File: config.mk
export PLATFORM = ihp-sg13g2
export DESIGN_NAME = uart_frame_scheduler
export DESIGN_NICKNAME = d
export VERILOG_FILES = /design/src/rtl/uart_frame_scheduler.sv
export SDC_FILE = /design/constraint.sdc
export NUM_CORES = 1
export LEC_CHECK = 0
export BUFFER_PORTS_ARGS = -buffer_cell sg13g2_buf_2
export CAP_MARGIN = 20
export CORE_MARGIN = 20
export CORE_UTILIZATION = 35
export CTS_CLUSTER_DIAMETER = 150
export DETAILED_ROUTE_END_ITERATION = 10
export PLACE_DENSITY = 0.63
export RECOVER_POWER = 25
export SYNTH_ARGS = -nofsm -noshare
export SYNTH_HDL_FRONTEND = slang
export SYNTH_SLANG_ARGS = --single-unit
File: constraint.sdc
create_clock -name clk_i -period 2 [get_ports clk_i]
set_clock_uncertainty 0.2 [all_clocks]
set_input_delay 0.2 -clock clk_i [delete_from_list [all_inputs] [get_ports clk_i]]
set_output_delay 0.2 -clock clk_i [all_outputs]
set_load 0.05 [all_outputs]
File: src/rtl/uart_frame_scheduler.sv
`timescale 1ns/1ps
// Frame FIFO between the n-byte receiver and the n-byte sender: buffers whole
// frames and hands them out one at a time over the send-enable/busy handshake.
module uart_frame_scheduler #(
  parameter int BYTE_NUM     = 4,
  parameter int DEPTH        = 4,
  parameter int BUSY_TIMEOUT = 1024,
  parameter int GAP_CYCLES   = 2,
  localparam int FW = 8 * BYTE_NUM,
  localparam int AW = $clog2(DEPTH),
  localparam int CW = AW + 1
) (
  input  logic          clk_i,
  input  logic          rst_i,
  input  logic          rx_valid_i,
  input  logic          rx_error_i,
  input  logic [FW-1:0] rx_data_i,
  input  logic          tx_busy_i,
  input  logic          clr_i,
  output logic          tx_send_en_o,
  output logic [FW-1:0] tx_data_o,
  output logic [CW-1:0] pending_o,
  output logic          overflow_o,
  output logic [7:0]    drop_cnt_o,
  output logic          timeout_o
);

  localparam int TW = $clog2(BUSY_TIMEOUT);
  localparam int GW = $clog2(GAP_CYCLES) + 1;
  localparam logic [TW-1:0] TIMER_LAST = TW'(BUSY_TIMEOUT - 1);
  localparam logic [GW-1:0] GAP_LAST   = GW'(GAP_CYCLES - 1);
  localparam logic [CW-1:0] FULL       = CW'(DEPTH);

  typedef enum logic [1:0] {IDLE, ISSUE, SENDING, GAP} state_t;

  state_t        state;
  logic [FW-1:0] mem [DEPTH];
  logic [AW-1:0] wr_ptr;
  logic [AW-1:0] rd_ptr;
  logic [CW-1:0] count;
  logic [TW-1:0] timer;
  logic [GW-1:0] gap_cnt;
  logic          push;
  logic          full_drop;
  logic          timeout_hit;
  logic          pop;
  logic [1:0]    drop_inc;
  logic [7:0]    drop_base;
  logic [8:0]    drop_sum;

  assign pending_o = count;

  // The in-flight frame stays in the FIFO until the sender finishes or gives up,
  // so a full FIFO rejects new frames even on the cycle the head leaves.
  always_comb begin
    push        = rx_valid_i & ~rx_error_i & (count != FULL);
    full_drop   = rx_valid_i & ~rx_error_i & (count == FULL);
    timeout_hit = (state == ISSUE) & ~tx_busy_i & (timer == TIMER_LAST);
    pop         = ((state == SENDING) & ~tx_busy_i) | timeout_hit;
    drop_inc    = 2'(full_drop) + 2'(rx_error_i) + 2'(timeout_hit);
    drop_base   = clr_i ? 8'd0 : drop_cnt_o;
    drop_sum    = {1'b0, drop_base} + {7'd0, drop_inc};
  end

  always_ff @(posedge clk_i) begin
    if (push) mem[wr_ptr] <= rx_data_i;
  end

  always_ff @(posedge clk_i) begin
    if (rst_i) begin
      state        <= IDLE;
      wr_ptr       <= '0;
      rd_ptr       <= '0;
      count        <= '0;
      timer        <= '0;
      gap_cnt      <= '0;
      tx_send_en_o <= 1'b0;
      tx_data_o    <= '0;
      overflow_o   <= 1'b0;
      drop_cnt_o   <= 8'd0;
      timeout_o    <= 1'b0;
    end else begin
      timeout_o  <= 1'b0;
      overflow_o <= (overflow_o & ~clr_i) | full_drop;
      drop_cnt_o <= drop_sum[8] ? 8'hFF : drop_sum[7:0];

      if (push) wr_ptr <= wr_ptr + AW'(1);
      if (pop)  rd_ptr <= rd_ptr + AW'(1);
      if (push && !pop)      count <= count + CW'(1);
      else if (!push && pop) count <= count - CW'(1);

      case (state)
        IDLE: begin
          if (count != '0) begin
            state        <= ISSUE;
            tx_data_o    <= mem[rd_ptr];
            tx_send_en_o <= 1'b1;
            timer        <= '0;
          end
        end
        ISSUE: begin
          if (tx_busy_i) begin
            state        <= SENDING;
            tx_send_en_o <= 1'b0;
          end else if (timer == TIMER_LAST) begin
            state        <= IDLE;
            tx_send_en_o <= 1'b0;
            timeout_o    <= 1'b1;
          end else begin
            timer <= timer + TW'(1);
          end
        end
        SENDING: begin
          if (!tx_busy_i) begin
            state   <= GAP;
            gap_cnt <= '0;
          end
        end
        GAP: begin
          if (gap_cnt == GAP_LAST) state <= IDLE;
          else gap_cnt <= gap_cnt + GW'(1);
        end
      endcase
    end
  end

endmodule

==> results of run 1 <==
## critical path, delay by kind of cell (launching register included)
kind,cells,cell delay (ns)
buffers and inverters,2,0.55
XOR/XNOR,1,0.13
flip-flops,1,0.20
AND/OR/NAND/NOR,4,0.66
## area by class of cell
| cell class | count | share of cell area |
|---|---|---|
| clock buffers | 49 | 0.0747 |
| inverters | 14 | 0.00379 |
| multi-input cells | 425 | 0.300 |
| repair buffers | 174 | 0.0852 |
| tie cells | 192 | 0.0692 |
| flip-flops and latches | 192 | 0.467 |
## cells in the final DEF (no fill, tap or decap), types with 6 or more instances in the layout
cell type	synthesis	layout
nand2_1	76	76
mux2_1	134	134
buf_2	17	46
nor2_1	29	30
or2_1	7	7
dfrbpq_1	192	192
nor3_1	8	8
nand3_1	11	11
inv_1	14	14
nand2b_1	6	6
buf_1	19	88
o21ai_1	13	13
buf_16	1	16
tiehi	1	192
buf_8	3	34
xnor2_1	9	9
dlygate4sd3_1	0	38
a21oi_1	44	44
mux4_1	32	32
nor4_1	10	11
## sequential cells by signal (all words and copies together) (netlist names)
register and count:
tx_send_en_o 1, gap_cnt 2, timeout_o 1, pending_o 3, timer 10, tx_data_o 32, overflow_o 1, mem 128
drop_cnt_o 8, rd_ptr 2, state 2, wr_ptr 2
## routing by layer
metal   routed length, µm  vias to the layer above
Metal5                  0                        -
Metal4                144                        0
Metal3              12900                       37
Metal2              14800                     2553
Metal1                  -                     3147
## per-stage QoR
stage | util | cells
floorplan | - | 872
global placement | 0.407 | 959
detailed placement | 0.407 | 959
CTS | 0.455 | 1046
global route | 0.452 | 1046
finish | 0.452 | 1046
## power breakdown
| part | switching [mW] | total [mW] | internal, mW |
|---|---|---|---|
| combinational | 0.640 | 1.26 | 0.620 |
| sequential | 0.239 | 6.34 | 6.10 |
| clock | 1.18 | 3.55 | 2.37 |
| total | 2.06 | 11.2 | 9.09 |
## final timing paths
kind | to | slack (ns) | depth (start not counted)
setup / recovery | drop_cnt_o[0]$_SDFF_PP0_ | 0.14 | 7
hold reg to reg | tx_data_o[7]$_SDFFE_PP0P_ | 0.09 | 2
setup reg to reg | drop_cnt_o[0]$_SDFF_PP0_ | 0.14 | 7
hold / removal | wr_ptr[0]$_SDFFE_PP0P_ | 0.04 | 5
## cell families (layout without fill, tap and decap cells)
| family | Yosys count | in the layout | share of synthesized area |
|---|---|---|---|
| simple gates | 174 | 174 | 0.0929 |
| xor+xnor | 13 | 13 | 0.0117 |
| compound gates | 72 | 72 | 0.0447 |
| mux | 166 | 166 | 0.227 |
| flops | 192 | 192 | 0.585 |
| buf+inv | 63 | 237 | 0.0383 |
| other cells | 1 | 192 | 0.000451 |
## timing repair
| item | CTS | global route |
|---|---|---|
| hold buffers | 38 | 0 |
| endpoints found under the setup margin | 0 | 0 |
| hold endpoints to repair | 144 | 0 |
==> summary.txt, run 1 <==
Synthesis
  • Cell with the most instances after synthesis: dfrbpq_1
  • Ys Warns: 1
  • Most common flop cell mapped by yosys: dfrbpq_1
  • Largest area contributor in the netlist: dfrbpq_1
  • Yosys top cell area share: 0.585
  • Synth Register Bits: 192
  • Largest cells by area after synthesis: dfrbpq_1, mux2_1, mux4_1, nand2_1, a21oi_1
  • Register area share after synthesis: 0.585
  • Post-Synthesis Cells: 681
  • Synth cell count leaders: dfrbpq_1, mux2_1, nand2_1, a21oi_1, mux4_1
  • Mapped Area: between 0.015 and 0.02 mm²
  • Avg Synthesized Cell Area: 23.6 µm²
  • Synth cell types: 37

Clock network
  • Post-CTS Resized: 0
  • CTS tree: done
  • Worst skew pair latency: ~0.38 ns
  • Total CTS buffers: between 40 and 50
  • Setup bufs post-CTS: 0
  • Root buffer cell: buf_8
  • CTS max path bufs: 3
  • Clk slew on worst S/H paths: roughly 0.03 ns
  • Clk sinks: roughly 190
  • H-tree levels: 5

Layout
  • Post-layout instance area: between 0.02 and 0.025 mm²
  • Area occupied by multi-input gates: ~0.006 mm²
  • Area Overhead vs Synth: 25.2%
  • Share of layout cells above drive strength 1: 0.102
  • N_diodes: 0
  • Filler cell count: 2569
  • Register area: 0.00941 mm²
  • Nets: around 1100

Routing
  • WL final: ~28 mm
  • Vias per cell: about 5.5
  • Detail Route Antenna Nets: 0
  • Wire length per cell: roughly 27 µm
  • DRC violations left: 0
  • Via count: about 5700
  • Pre-antenna DRT Iters: 4
  • First-iteration detailed-routing DRC count: 222

Timing
  • RSZ-0062 raised after global routing: false
  • Hold_ws: between 0.03 and 0.04 ns
  • Max-fanout violation count: 1
  • Setup_tns: 0 ns
  • Final Worst Setup Slack: between 0.1 and 0.15 ns
  • Fmax: ~540 MHz
  • Slew headroom: 0.804
  • Crit path time final: 1.86 ns
  • Period utilization: 0.931
  • Endpoints failing setup: 0
  • Worst slew pin tran: 0.492 ns
  • Count of pins over their slew limit: 0
  • Final Hold Vio Count: 0

Setup path
  • FF-to-FF Start: timer[7]$_SDFFE_PP0P_
  • Critical path's most frequent cell: nor4_1
  • Critical path class: register to register
  • Critical path endpoint category: register
  • Worst-path cell chain: nand4_1 -> buf_1 -> or4_1 -> xnor2_1 -> nor4_1 -> nor4_1 -> dlygate4sd3_1
  • Startpoint type of the worst setup path: register
  • Critical Path Slowest Stage Cell: dlygate4sd3_1
  • Crit-path max FO: 6
  • Critical Path RT: ~2.1 ns
  • Origin of the worst setup path: timer[7]$_SDFFE_PP0P_
  • Slowest stage delay, CP: approximately 0.39 ns
  • Worst Path Arrival: about 1.9 ns

Floorplanning
  • Die width: 254 µm
  • Die height: between 200 and 300 µm
  • Io pins: 84
  • Die footprint: between 0.06 and 0.07 mm²
  • N_taps: 0
  • Core area: roughly 0.045 mm²
  • Starting Density: 0.361
  • Row count: 55

Outcome
  • Status: finished, violations left
  • Failing checks: max-fanout violations

Global route
  • Grt ovf: 0
  • Largest net degree at the start of global routing: 17
  • Metal2 Resource Use GR: 0.137
  • Vias in the first global route: 6390
  • Metal3 Resource Use GR: 0.0988
  • Total Routing Usage GR: 0.0579
  • Grt peak-use layer: Metal2
  • First-pass GRT wire length: between 40 and 50 mm
  • Initial antenna violation count: 0
  • Metal4 usage: 0

Worst hold path
  • HP Class: primary input to register
  • Hold Startpoint: rx_error_i

Power
  • Pleak: between 1500 and 2000 nW
  • Pwr Total: 11.2 mW
  • Pwr Density: 554 mW/mm²
  • Maximum VDD drop: 8050 µV

Placed design
  • Port buffer count: 83
  • GP Congestion: a little under 0.5
  • DP HPWL: between 20 and 25 mm
  • Cell Area, Placed: 0.0181 mm²
  • Pre-CTS setup slack: ~0.31 ns

Run
  • Max_cap viols: 0
(Power assumes the default switching activity.)
==> run 2, diff against run 1 <==
==> constraint.sdc (replaced) <==
create_clock -name clk_i -period 2.03 [get_ports clk_i]
set_clock_uncertainty 0.2 [all_clocks]
set_input_delay 0.3045 -clock clk_i [delete_from_list [all_inputs] [get_ports clk_i]]
set_output_delay 0.3045 -clock clk_i [all_outputs]
set_load 0.05 [all_outputs]
==> summary.txt, run 2 (synthesis gave the netlist of run 1 again) <==
Layout
  • Register area: 0.00941 mm² (unchanged)
  • Registers with the most flip-flops: mem x128, tx_data_o x32, timer x10
  • N_diodes: 0 (unchanged)
  • Filler cell count: 2575 (+0.23%)
  • Max FFs per register: 128 (unchanged)
  • Top reg by flops: mem
  • Area occupied by multi-input gates: 0.00605 mm² (+0.18%)
  • Most frequent cells in the layout: dfrbpq_1, tiehi, mux2_1
  • Nets: 1087 (+0.092%)
  • Area Overhead vs Synth: 25.3% (about the same)
  • Share of layout cells above drive strength 1: 0.109 (+0.00659)

Floorplanning
  • Io pins: 84 (unchanged)
  • Die footprint: 0.0647 mm² (unchanged)
  • Starting Density: 0.361 (unchanged)
  • Core area: 0.0445 mm² (unchanged)
  • N_taps: 0 (unchanged)
  • Row count: 55 (unchanged)
  • Die height: 254 µm (unchanged)
  • Die width: 254 µm (unchanged)

Power
  • Maximum VDD drop: 14300 µV (+78%)
  • Clock network power share: 0.317 (-0.002)
  • Pleak: 1640 nW (-0.12%)
  • Flop pwr share: 0.569 (about the same)
  • Pwr Density: 544 mW/mm² (-1.8%)
  • Comb power frac: 0.113 (about the same)
  • Switching share of power: 0.182 (-0.00249)
  • Sw Pwr: 1.99 mW (-3.1%)
  • Internal power: 8.96 mW (-1.5%)

Setup path
  • Startpoint type of the worst setup path: primary input
  • Origin of the worst setup path: tx_busy_i
  • Reg2Reg Setup Slack: 0.34 ns (+0.20 ns)
  • Worst r2r dst: mem[1][20]$_DFFE_PP_
  • Critical Path Slowest Stage Cell: dlygate4sd3_1
  • Top Family by Delay on Critical Path: compound AO/OA/AOI/OAI gates
  • Worst-path cell chain: dlygate4sd3_1 -> buf_2 -> nand3b_1 -> or4_1 -> a21oi_2 -> o21ai_1 -> a221oi_1
  • Crit-path max FO: 8 (+2)
  • Critical Path RT: 2.05 ns (about the same)
  • FF-to-FF Start: pending_o[0]$_SDFFE_PP0P_
  • Worst path buffer plus inverter count: 2 (unchanged)
  • Critical path endpoint category: register
  • Critical Path End: drop_cnt_o[4]$_SDFF_PP0_
  • Worst path depth: 7 (unchanged)
  • Slowest stage delay, CP: 0.36 ns (-0.03 ns)
  • Critical path class: primary input to register
  • R2R depth: 6 (-1)
  • Worst Path Arrival: 1.72 ns (-0.20 ns)

Routing
  • Vias per cell: 5.41 (-1.3%)
  • WL final: 27.4 mm (-1.8%)
  • Detail Route Antenna Nets: 0 (unchanged)
  • Wire length per cell: 26.2 µm (-1.9%)
  • Max Used Layer: Metal4
  • DRC violations left: 0 (unchanged)
  • Via count: 5669 (-1.2%)
  • Metal3 routed WL: 13.0 mm (+0.25%)
  • First-iteration detailed-routing DRC count: 221 (-0.45%)
  • Pre-antenna DRT Iters: 4 (unchanged)
  • Metal4 wire len: 127 µm (-12%)
  • WL Metal2: 14.3 mm (-3.4%)

Outcome
  • Failing checks: max-fanout violations
  • Status: finished, violations left

Timing
  • Worst slew pin tran: 0.369 ns (-0.123 ns)
  • Final Worst Setup Slack: 0.330 ns (+0.191 ns)
  • Slew headroom: 0.853 (+0.0489)
  • Setup_tns: 0 ns (unchanged)
  • Max-fanout violation count: 1 (unchanged)
  • Crit path time final: between 1.5 and 2 ns
  • Fmax: 588 MHz
  • Count of pins over their slew limit: 0 (unchanged)
  • Period utilization: 0.837
  • Endpoints failing setup: 0 (unchanged)
  • Final Hold Vio Count: 0 (unchanged)
  • RSZ-0062 raised after global routing: false

Clock network
  • Setup bufs post-CTS: 0 (unchanged)
  • Worst skew pair latency: 0.37 ns (about the same)
  • H-tree levels: 5 (unchanged)
  • CTS tree: done
  • Root buffer cell: buf_8
  • Total CTS buffers: 49 (unchanged)
  • Clk sinks: 192 (unchanged)
  • CTS max path bufs: 3 (unchanged)
  • Clk slew on worst S/H paths: 0.03 ns (about the same)

Worst hold path
  • HP Class: primary input to register

Placed design
  • GP Congestion: 0.494 (+0.39%)
  • DP HPWL: 20.9 mm (-0.94%)
  • Pre-CTS setup slack: 0.288 ns (-0.0207 ns)
  • Port buffer count: 83 (unchanged)

Global route
  • Initial antenna violation count: 0 (unchanged)
  • Grt ovf: 0 (unchanged)
  • First-pass GRT wire length: 43.0 mm (-1.2%)
  • Largest net degree at the start of global routing: 17 (unchanged)
  • Vias in the first global route: 6350 (-0.63%)
  • Total Routing Usage GR: 0.0573 (-0.000605)

Run
  • Max_cap viols: 0 (unchanged)
## run 2: power by group through the flow
| stage | combinational, mW | sequential, mW | clock (mW) |
|---|---|---|---|
| global route | 1.37 | 6.29 | 3.68 |
| detailed placement | 1.23 | 6.29 | 0 |
| CTS | 1.29 | 6.25 | 3.54 |
| finish | 1.24 | 6.23 | 3.48 |
| global placement | 1.22 | 6.29 | 0 |
| floorplan | 0.775 | 6.38 | 0 |
## run 2: cell type report
| class | instances | area share |
|---|---|---|
| clock buffer | 49 | 0.0747 |
| inverter | 14 | 0.00378 |
| multi-input combinational | 425 | 0.300 |
| sequential | 192 | 0.467 |
| tie | 192 | 0.0692 |
| timing repair buffer | 175 | 0.0850 |
## run 2: what timing repair did
action                     4_1_cts  5_1_grt
gates resized for setup          0        0
hold buffers                    35        0
hold endpoints to repair       133        0
setup endpoints to repair        0        0
## run 2: stage by stage
step                      utilization  power (mW)  cell area [µm²]  hold WS [ns]  cells
final                           0.453        11.0            20100        0.0395   1047
after global placement          0.408        7.51            18200        0.0862    963
after CTS                       0.454        11.1            20200        0.0157   1047
after global routing            0.453        11.3            20100        0.0598   1047
after floorplan                     -        7.15            17500        0.0682    872
after detailed placement        0.408        7.52            18200        0.0894    963
## run 2: worst min path at each step
| stage | slack (ns) | to | startpoint | depth (start not counted) |
|---|---|---|---|---|
| finish | 0.04 | overflow_o$_SDFF_PP0_ | rx_error_i | 4 |
| CTS | 0.02 | overflow_o$_SDFF_PP0_ | rx_error_i | 4 |
| detailed placement | 0.09 | tx_data_o[29]$_SDFFE_PP0P_ | tx_data_o[29]$_SDFFE_PP0P_ | 2 |
| global route | 0.06 | overflow_o$_SDFF_PP0_ | rx_error_i | 4 |
| global placement | 0.09 | tx_data_o[30]$_SDFFE_PP0P_ | tx_data_o[30]$_SDFFE_PP0P_ | 2 |
| floorplan | 0.07 | timeout_o$_SDFF_PP0_ | timer[9]$_SDFFE_PP0P_ | 2 |
## run 2: worst min-delay path, stage by stage
cell and delay (ns):
buf_2 0.08, nor2b_1 0.07, nand3_1 0.06, a21oi_1 0.06
## run 2: metal layers
layer	GRT usage	vias to the layer above
Metal1	-	3146
Metal2	0.133	2485
Metal3	0.0991	38
Metal4	0	0
Metal5	0	-
